[config.mk]
export PLATFORM = ihp-sg13g2
export DESIGN_NAME = fetch_miss_ctrl
export DESIGN_NICKNAME = d
export VERILOG_FILES = /design/src/rtl/fetch_miss_ctrl.sv
export SDC_FILE = /design/constraint.sdc
export NUM_CORES = 1
export LEC_CHECK = 0
export BUFFER_PORTS_ARGS = -buffer_cell sg13g2_buf_2
export CAP_MARGIN = 25
export CORE_UTILIZATION = 44
export CTS_CLUSTER_SIZE = 5
export DETAILED_ROUTE_END_ITERATION = 8
export GPL_TIMING_DRIVEN = 0
export PLACE_DENSITY = 0.78
export SYNTH_ARGS = -nofsm -noshare
export SYNTH_HDL_FRONTEND = slang
export SYNTH_SLANG_ARGS = --single-unit
[constraint.sdc]
create_clock -name Clk -period 0.9 [get_ports Clk]
set_input_delay 0.135 -clock Clk [delete_from_list [all_inputs] [get_ports Clk]]
set_output_delay 0.135 -clock Clk [all_outputs]
set_load 0.05 [all_outputs]
[src/rtl/fetch_miss_ctrl.sv]
// Instruction-fetch miss controller: stalls fetch on an I-cache miss, refills one line
// word by word, and defers branch redirects until the fill is done. Optional MISS_COUNTER_EN.
module fetch_miss_ctrl #(
    parameter int LINE_WORDS = 4
) (
    input  logic                          Clk,
    input  logic                          Rst,
    input  logic [31:0]                   pcIn,
    input  logic                          hit,
    input  logic                          PCSrc,
    input  logic [31:0]                   branchTarget,
    input  logic                          memAck,
    input  logic [31:0]                   memData,
    output logic                          stall,
    output logic                          flush,
    output logic                          redirect,
    output logic [31:0]                   redirectPc,
    output logic                          memReq,
    output logic [31:0]                   memAddr,
    output logic                          fillEn,
    output logic [$clog2(LINE_WORDS)-1:0] fillIdx,
    output logic [31:0]                   fillData,
    output logic [15:0]                   missCount
);

    // state | meaning
    // IDLE  | normal fetch; a miss latches the line base, a redirect passes straight through
    // REQ   | one-cycle refill request, word counter cleared
    // FILL  | collecting LINE_WORDS acked words; redirects are parked in pend_redir/pend_target
    // DONE  | one-cycle tail; releases any parked redirect, then back to IDLE

    localparam int IW = $clog2(LINE_WORDS);
    localparam logic [IW-1:0] LAST_WORD = IW'(LINE_WORDS - 1);
    localparam logic [31:0]   OFF_MASK  = 32'(LINE_WORDS * 4 - 1);

    typedef enum logic [1:0] {IDLE, REQ, FILL, DONE} state_t;

    state_t          state, state_nx;
    logic [IW-1:0]   word_cnt, word_cnt_nx;
    logic [31:0]     line_base, line_base_nx;
    logic            pend_redir, pend_redir_nx;
    logic [31:0]     pend_target, pend_target_nx;
    logic [31:0]     word_addr;

    assign word_addr = line_base + 32'({word_cnt, 2'b00});

    always_ff @(posedge Clk) begin
        if (Rst) begin
            state       <= IDLE;
            word_cnt    <= '0;
            line_base   <= '0;
            pend_redir  <= 1'b0;
            pend_target <= '0;
        end else begin
            state       <= state_nx;
            word_cnt    <= word_cnt_nx;
            line_base   <= line_base_nx;
            pend_redir  <= pend_redir_nx;
            pend_target <= pend_target_nx;
        end
    end

    always_comb begin
        state_nx       = state;
        word_cnt_nx    = word_cnt;
        line_base_nx   = line_base;
        pend_redir_nx  = pend_redir;
        pend_target_nx = pend_target;
        stall          = 1'b0;
        flush          = 1'b0;
        redirect       = 1'b0;
        redirectPc     = '0;
        memReq         = 1'b0;
        memAddr        = '0;
        fillEn         = 1'b0;
        fillIdx        = '0;
        fillData       = memData;

        case (state)
            IDLE: begin
                if (PCSrc) begin
                    redirect   = 1'b1;
                    flush      = 1'b1;
                    redirectPc = branchTarget;
                end else if (!hit) begin
                    stall        = 1'b1;
                    line_base_nx = pcIn & ~OFF_MASK;
                    word_cnt_nx  = '0;
                    state_nx     = REQ;
                end
            end
            REQ: begin
                stall       = 1'b1;
                memReq      = 1'b1;
                memAddr     = word_addr;
                word_cnt_nx = '0;
                state_nx    = FILL;
                if (PCSrc) begin
                    pend_redir_nx  = 1'b1;
                    pend_target_nx = branchTarget;
                end
            end
            FILL: begin
                stall   = 1'b1;
                memReq  = 1'b1;
                memAddr = word_addr;
                if (memAck) begin
                    fillEn      = 1'b1;
                    fillIdx     = word_cnt;
                    // wraps to zero on the last word, ready for the next miss
                    word_cnt_nx = word_cnt + IW'(1);
                    if (word_cnt == LAST_WORD) state_nx = DONE;
                end
                if (PCSrc) begin
                    pend_redir_nx  = 1'b1;
                    pend_target_nx = branchTarget;
                end
            end
            DONE: begin
                if (PCSrc) begin
                    redirect   = 1'b1;
                    flush      = 1'b1;
                    redirectPc = branchTarget;
                end else if (pend_redir) begin
                    redirect   = 1'b1;
                    flush      = 1'b1;
                    redirectPc = pend_target;
                end
                pend_redir_nx = 1'b0;
                state_nx      = IDLE;
            end
            default: state_nx = IDLE;
        endcase

        // reset silences every output in the same cycle
        if (Rst) begin
            stall      = 1'b0;
            flush      = 1'b0;
            redirect   = 1'b0;
            redirectPc = '0;
            memReq     = 1'b0;
            memAddr    = '0;
            fillEn     = 1'b0;
            fillIdx    = '0;
            fillData   = '0;
        end
    end

`ifdef MISS_COUNTER_EN
    logic [15:0] miss_cnt;
    logic        start_miss;

    assign start_miss = (state == IDLE) && !PCSrc && !hit;

    always_ff @(posedge Clk) begin
        if (Rst)
            miss_cnt <= '0;
        else if (start_miss && (miss_cnt != 16'hFFFF))
            miss_cnt <= miss_cnt + 16'd1;
    end

    assign missCount = Rst ? 16'd0 : miss_cnt;
`else
    assign missCount = 16'd0;
`endif

endmodule

==> out/qor.txt, run 1 <==
CTS max path bufs - 2
Seq cells post-synth - 65
Synth area leader - dfrbpq_1
Synth cell count leaders - nand2_1 (91), dfrbpq_1 (65), nor2_1 (35)
Synthesized cell area - 7170 µm²
Initial core utilization - 45.2%
Synth top area cells - dfrbpq_1 (44%), nand2_1 (9.2%), a21oi_2 (6.1%)
Row Count - 33
Top cell type's share of synthesized area - 44.4%
HPWL after DPL - 16.5 mm
Syn Inst Count - 473
Worst_ep kind - top-level output
Syn avg cell area - 15.2 µm²
Outcome - aborted with a tool error
CTS H-Tree Depth - 4
Synth cell types - 30
Crit. endpoint post-GRT repair - memAddr[28]
Count leader, synth - nand2_1
Error msg - [ERROR DPL-0038] Utilization greater than 100%, impossible to legalize
Die X - 163 µm
IO Port Bufs - 196
CTS sink count - 65
Total CTS buffers - 17
DIE HEIGHT - 163 µm
Most used DFF post-synth - dfrbpq_1
GP Congestion - 0.542
Largest net degree at the start of global routing - 17
I/O Pins - 220
Clock Tree Root - buf_4
Warnings from Yosys - 1
Placed Instances - 787
Stopped at - global routing (5_1_grt)
Post-synthesis sequential area ratio - 44.4%
Pre-CTS WS - -646 ps
what timing repair did:
item	4_1_cts
hold endpoints to repair	61
pin swaps	15
setup buffers	64
gates resized for setup	329
hold buffers	60
endpoints found under the setup margin	163
kinds of logic after synthesis:
logic type / share of synthesized area (%)
AND/OR/NAND/NOR: 28.2
XOR/XNOR: 0.405
flip-flops: 44.4
AO/OA/AOI/OAI: 16.3
buffers and inverters: 10.5
other: 0.202
metrics by stage:
step | utilization [%] | area, µm²
2_1_floorplan | - | 8120
3_3_place_gp | 62.4 | 9900
3_5_place_dp | 64.1 | 10200
4_1_cts | 90.7 | 14400
==> run 2: changes to the inputs <==
CORE_UTILIZATION = 40   (was 44)
CTS_CLUSTER_SIZE = default   (was 5)
PLACE_DENSITY = default   (was 0.78)
PLACE_DENSITY_LB_ADDON = 0.15   (was default)
clock period = 1.17 ns   (was 0.9 ns; I/O delays follow)
==> run 2 against run 1 <==
Compared with the run above: the flow now finishes, with violations (fanout limit, setup timing); synthesized area unchanged; synthesized cell count unchanged.
==> out/qor.txt, run 2 <==
Synth cell count leaders - nand2_1 (91), dfrbpq_1 (65), nor2_1 (35) (unchanged)
DR WL/cell - 27.4 µm
Pwr Density - 462 nW/µm²
Initial drt markers - 293
Buf+Inv Stages, Crit Path - 4
Most used DFF post-synth - dfrbpq_1 (unchanged)
Routed wire length - 24.9 mm
Setup Crit Path Kind - flip-flop to output pin
Fraction of layout cells with a size suffix above 1 - 55.3%
HP Class - input port to flip-flop
Warnings from Yosys - 1 (unchanged)
Commonest non-fill, non-tap cell in the layout - buf_8
Row Count - 35 (was 33)
Total CTS buffers - 17 (unchanged)
CP Launch Type - flip-flop
# fillers - 629
Slew @ Worst Pin - 283 ps
Antenna Diode Count - 0
Largest registers - pend_target: 32 flops, line_base: 28 flops
Vias per inst - 5.20
Worst EP required - 990 ps
Area Growth Syn to Fin - 98.5%
Crit share post-route - 125%
CTS H-Tree Depth - 4 (unchanged)
Die ar. - 28500 µm²
Critical Path Sink - memAddr[23]
Initial core utilization - 40.6% (was 45.2%)
Global-route wire length before repair - 31.6 mm
CTS max path bufs - 2 (unchanged)
Max Slew Vio Count - 0
Min Hold Slack - 19.5 ps
Crit path max fanout - 8
Violated checks - fanout limit, setup timing
IO Port Bufs - 196 (unchanged)
Min setup slack post-route - -297 ps
Lkg Pwr - 412 nW
Unrepaired setup endpoints after global routing - true
Drt pass-1 iters - 4
DIE HEIGHT - 169 µm (was 163 µm)
Detailed-route via count - 4713
CTS tree - built
Fin nets - 995
GP Congestion - 0.530 (was 0.542)
Clock Tree Root - buf_4 (unchanged)
Synth area leader - dfrbpq_1 (unchanged)
I/O Pins - 220 (unchanged)
Die X - 169 µm (was 163 µm)
Clock skew - 4.82 ps
Worst EP arrival - 1290 ps
# setup viols final - 127
Rel. slew slack - 88.7%
Worst reg2reg endpoint - pend_target[21]
Final Cell Area - 14200 µm²
Top reg by flops - pend_target
WL Metal3 - 9.15 mm
Synth top area cells - dfrbpq_1 (44%), nand2_1 (9.2%), a21oi_2 (6.1%) (unchanged)
CP Capture Type - output pin
HPWL after DPL - 15.8 mm (was 16.5 mm)
Overall Global Routing Usage - 9.87%
Reg-to-Reg Start - state[0]
Synthesized cell area - 7170 µm² (unchanged)
Core area - 17700 µm²
Worst path top cell family by delay - buffers and inverters
Synth cell types - 30 (unchanged)
CP peak stage delay - 200 ps
Critical path depth - 7
Post-synthesis sequential area ratio - 44.4% (unchanged)
Peak VDD IR - 9.78 mV
Tapcells - 0
Hold Path Stages - 3
FMAX - 681 MHz
Area after DPL - 9810 µm² (was 10200 µm²)
Max-fanout violation count - 1
Reg area - 3190 µm²
Largest register FFs - 32
Metal2 WL - 14.7 mm
Syn avg cell area - 15.2 µm² (unchanged)
CTS sink count - 65 (unchanged)
Top cell type's share of synthesized area - 44.4% (unchanged)
Max-cap violations - 0
GR Overflow Total - 0
Final period demand of the worst path - 1470 ps
Final Hold Fails - 0
Skew-Pair Late Insertion Delay - 330 ps
Multi-input gate area - 3760 µm²
Drc violations - 0
Worst path most repeated cell - buf_8
Count leader, synth - nand2_1 (unchanged)
Critical Path, Cell by Cell - xnor2_1, buf_1, nor2_2, buf_2, buf_8, and2_1, buf_8
Outcome - finished with violations (was aborted with a tool error)
R2R cell count - 11
Critical-path top delay cell - dfrbpq_2
Vias in the first global route - 4377
Initial antenna violation count - 0
Launch point of the worst path - state[1]
Routed Antenna Nets - 0
Clock slew at reported path FFs - 30 ps
Metal4 WL post-DR - 986 µm
Most frequent cells in the layout - buf_8 (131), buf_2 (124), nand2_2 (93)
Seq cells post-synth - 65 (unchanged)
Syn Inst Count - 473 (unchanged)
Flop2flop setup slack - -120 ps
Largest net degree at the start of global routing - 17
==> run 2: cell counts after synthesis <==
Identical to the previous run, type by type.
==> run 2: metrics by stage <==
step                      std cells  power (mW)  setup TNS, ps  setup WS (ps)  utilization, %
after floorplan                 554        3.81          -1040          -34.8               -
after global placement          750        4.10          -2870           -116            54.0
after detailed placement        787        4.15         -40120           -470            55.6
after CTS                       848        6.25         -24960           -334            70.6
after global routing            907        6.79         -32070           -388            80.6
final                           907        6.57         -22000           -297            80.6
==> run 2: kinds of logic (layout without fill, tap and decap cells) <==
kind of cell | after synthesis | count (layout) | share of synthesized area [%]
flops | 65 | 65 | 44.4
other cells | 2 | 83 | 0.202
simple gates | 239 | 239 | 28.2
xor+xnor | 2 | 2 | 0.405
compound gates | 104 | 104 | 16.3
buf+inv | 61 | 414 | 10.5
==> run 2: worst min path at each step <==
stage,start,endpoint
after global routing,pcIn[23],line_base[23]
after CTS,branchTarget[5],pend_target[5]
after floorplan,line_base[15],line_base[15]
after detailed placement,line_base[15],line_base[15]
final,branchTarget[14],pend_target[14]
after global placement,line_base[12],line_base[12]
==> run 2: per-layer routing <==
layer   up-vias  share of wire (%)  GRT usage [%]
Metal1     2353                  -              -
Metal5        -              0.024              0
Metal4        2                4.0              0
Metal2     2194                 59           27.0
Metal3      164                 37           14.0
==> run 2: report_power, final <==
part	switching, mW	internal (mW)	total (mW)
Sequential	0.0382	3.13	3.17
Combinational	0.786	0.830	1.62
Clock	0.721	1.07	1.79
Total	1.54	5.03	6.57
==> run 2: worst register-to-register path: stages (launching register included) <==
cell and delay [ps]:
dfrbpq_2 200, buf_2 90, buf_8 70, buf_8 70, buf_16 60, xor2_1 120
buf_2 100, nand2_2 140, buf_8 130, buf_16 80, nand2_2 40, a21oi_2 50
==> run 2: layout make-up <==
cell class	instances	share of cell area (%)
inverters	2	0.0765
plain buffers	54	6.07
flip-flops and latches	65	22.4
tie cells	83	4.23
repair buffers	326	37.5
multi-input cells	345	26.4
clock buffers	17	2.75
clock inverters	15	0.574
==> run 2: what timing repair did <==
| action | in CTS | in global routing |
|---|---|---|
| endpoints found under the hold margin | 1 | 40 |
| hold buffers | 1 | 40 |
| endpoints found under the setup margin | 155 | 153 |
| setup buffers | 32 | 28 |
| resized for setup | 307 | 159 |
| pin swaps | 62 | 115 |
Power figures use the tool's default switching activity.
==> run 3: changes to the inputs <==
CORE_UTILIZATION = 48   (was 40)
SKIP_LAST_GASP = 1   (was default)
==> run 3 against run 2 <==
Compared with the run above: the run still ends with fanout limit, setup timing unresolved; global-route usage increased by 1.7 points; die area decreased by 13%; largest power group unchanged; highest routed layer is now Metal4; setup slack improved by 4.9 ps; sequential cell count unchanged; first-iteration DRC count increased by 14%; via count about the same; sequential power about the same.
==> out/qor.txt, run 3 (same netlist as run 2, synthesis figures left out) <==
Area Growth Syn to Fin - 81.4% (was 98.5%)
I/O Pins - 220 (unchanged)
Antenna Diode Count - 0 (unchanged)
Peak VDD IR - 10.2 mV (was 9.78 mV)
Routed Antenna Nets - 0 (unchanged)
Clock slew at reported path FFs - 30 ps (about the same)
Skew-Pair Late Insertion Delay - 330 ps (about the same)
Crit path max fanout - 8 (unchanged)
# setup viols final - 83 (was 127)
Overall Global Routing Usage - 11.6% (was 9.87%)
Core area - 14300 µm² (was 17700 µm²)
DIE HEIGHT - 157 µm (was 169 µm)
Initial core utilization - 50.2% (was 40.6%)
Pwr Total - 6.37 mW (was 6.57 mW)
CTS sink count - 65 (unchanged)
CTS tree - built (unchanged)
Unrepaired setup endpoints after global routing - true (unchanged)
Worst EP arrival - 1290 ps (about the same)
HP Class - input port to flip-flop (unchanged)
Commonest non-fill, non-tap cell in the layout - buf_8 (unchanged)
Violated checks - fanout limit, setup timing (unchanged)
Global-route wire length before repair - 32.3 mm (was 31.6 mm)
Min Hold Slack - 18.0 ps (was 19.5 ps)
GP Congestion - 0.538 (was 0.530)
Rel. slew slack - 88.8% (was 88.7%)
DR WL/cell - 28.2 µm (was 27.4 µm)
CP Launch Type - flip-flop (unchanged)
Largest register FFs - 32 (unchanged)
Clock Tree Root - buf_4 (unchanged)
Initial antenna violation count - 0 (unchanged)
Setup Crit Path Kind - flip-flop to output pin (unchanged)
Outcome - finished with violations (unchanged)
Row Count - 31 (was 35)
Placed Instances - 788 (was 787)
CP peak stage delay - 210 ps (was 200 ps)
Flop2flop setup slack - -30 ps (was -120 ps)
IO Port Bufs - 196 (unchanged)
Reg-to-Reg Start - state[1] (was state[0])
Slew @ Worst Pin - 280 ps (was 283 ps)
Most frequent cells in the layout - buf_8 (139), buf_2 (115), nand2_1 (88) (was buf_8 (131), buf_2 (124), nand2_2 (93))
HP Start - branchTarget[10] (was branchTarget[14])
Drt pass-1 iters - 4 (unchanged)
R2R cell count - 10 (was 11)
Largest net degree at the start of global routing - 17 (unchanged)
Tapcells - 0 (unchanged)
Crit share post-route - 125% (about the same)
Fraction of layout cells with a size suffix above 1 - 49.1% (was 55.3%)
Worst EP required - 990 ps (about the same)
Max Slew Vio Count - 0 (unchanged)
Final Hold Fails - 0 (unchanged)
Critical Path, Cell by Cell - xnor2_1, buf_2, nor2_2, buf_8, buf_16, buf_16, and2_1, buf_8 (was xnor2_1, buf_1, nor2_2, buf_2, buf_8, and2_1, buf_8)
CTS H-Tree Depth - 4 (unchanged)
Top reg by flops - pend_target (unchanged)
Fin nets - 941 (was 995)
Die ar. - 24700 µm² (was 28500 µm²)
CP Capture Type - output pin (unchanged)
Clock skew - 3.05 ps (was 4.82 ps)
FMAX - 684 MHz (was 681 MHz)
CTS max path bufs - 2 (unchanged)
Vias in the first global route - 4415 (was 4377)
Drc violations - 0 (unchanged)
Die X - 157 µm (was 169 µm)
Lkg Pwr - 264 nW (was 412 nW)
Critical-path top delay cell - dfrbpq_2 (unchanged)
Routed wire length - 24.1 mm (was 24.9 mm)
Max-fanout violation count - 1 (unchanged)
Total CTS buffers - 17 (unchanged)
Setup TNS - -16640 ps (was -22000 ps)
Detailed-route via count - 4711 (was 4713)
Finished Layout Cells - 853 (was 907)
GR Overflow Total - 0 (unchanged)
Pwr Density - 490 nW/µm² (was 462 nW/µm²)
Min setup slack post-route - -293 ps (was -297 ps)
Max-cap violations - 0 (unchanged)
Hold Path Stages - 3 (unchanged)
Final period demand of the worst path - 1460 ps (was 1470 ps)
Largest registers - pend_target: 32 flops, line_base: 28 flops (unchanged)
Hold worst-path end - pend_target[10] (was pend_target[14])
Initial drt markers - 333 (was 293)
Worst reg2reg endpoint - line_base[6] (was pend_target[21])
HPWL after DPL - 15.8 mm (about the same)
Vias per inst - 5.52 (was 5.20)
[run 3: changes by cell type in the layout (fill, tap and decap cells not counted), sizes merged]
cell and change:
dlygate4sd3 -32, buf -22
[run 3: per-layer routing]
layer	routed length, µm	global-route usage (%)
Metal2	14700	33.3
Metal3	8360	15.2
Metal4	1030	0.0735
Metal5	0	0
[run 3: worst max-delay path: cells and delay by family, from the launching register on]
kind | cells | cell delay, ps
AND/OR/NAND/NOR | 2 | 200
flip-flops | 1 | 210
buffers and inverters | 5 | 440
XOR/XNOR | 1 | 110
[run 3: how the worst max path moves through the flow]
stage | start | end | slack, ps | cells after the start
finish | state[0] | memAddr[28] | -290 | 8
global route | state[0] | memAddr[28] | -370 | 8
CTS | state[0] | redirectPc[7] | -300 | 8
detailed placement | PCSrc | redirectPc[14] | -420 | 9
global placement | PCSrc | redirectPc[7] | -80 | 7
floorplan | state[0] | redirectPc[10] | -30 | 6
[run 3: timing repair]
item / CTS / global route
hold buffers: 0 / 9
resized for setup: 282 / 84
pin swaps: 58 / 36
setup buffers: 16 / 10
endpoints found under the hold margin: 0 / 9
setup endpoints to repair: 155 / 140
[run 3: per-stage QoR]
step                      setup WS [ps]  area (µm²)  util, %
final                              -293       13000     91.0
after global routing               -375       13000     91.0
after CTS                          -301       12100     84.9
after detailed placement           -423        9820     68.7
after global placement            -82.9        9540     66.8
after floorplan                   -34.8        7760        -
[run 3: final cells by class]
class	instances	area, µm²
plain buffers	58	918
flip-flops and latches	65	3190
inverters	2	12.7
multi-input cells	345	3450
fillers	384	1280
repair buffers	268	4360
tie cells	83	602
clock inverters	15	81.6
clock buffers	17	392
[run 3: where the power goes]
group	internal [mW]	switching, mW
Sequential	3.13	0.0360
Clock	1.07	0.697
Combinational	0.711	0.734
Total	4.91	1.47
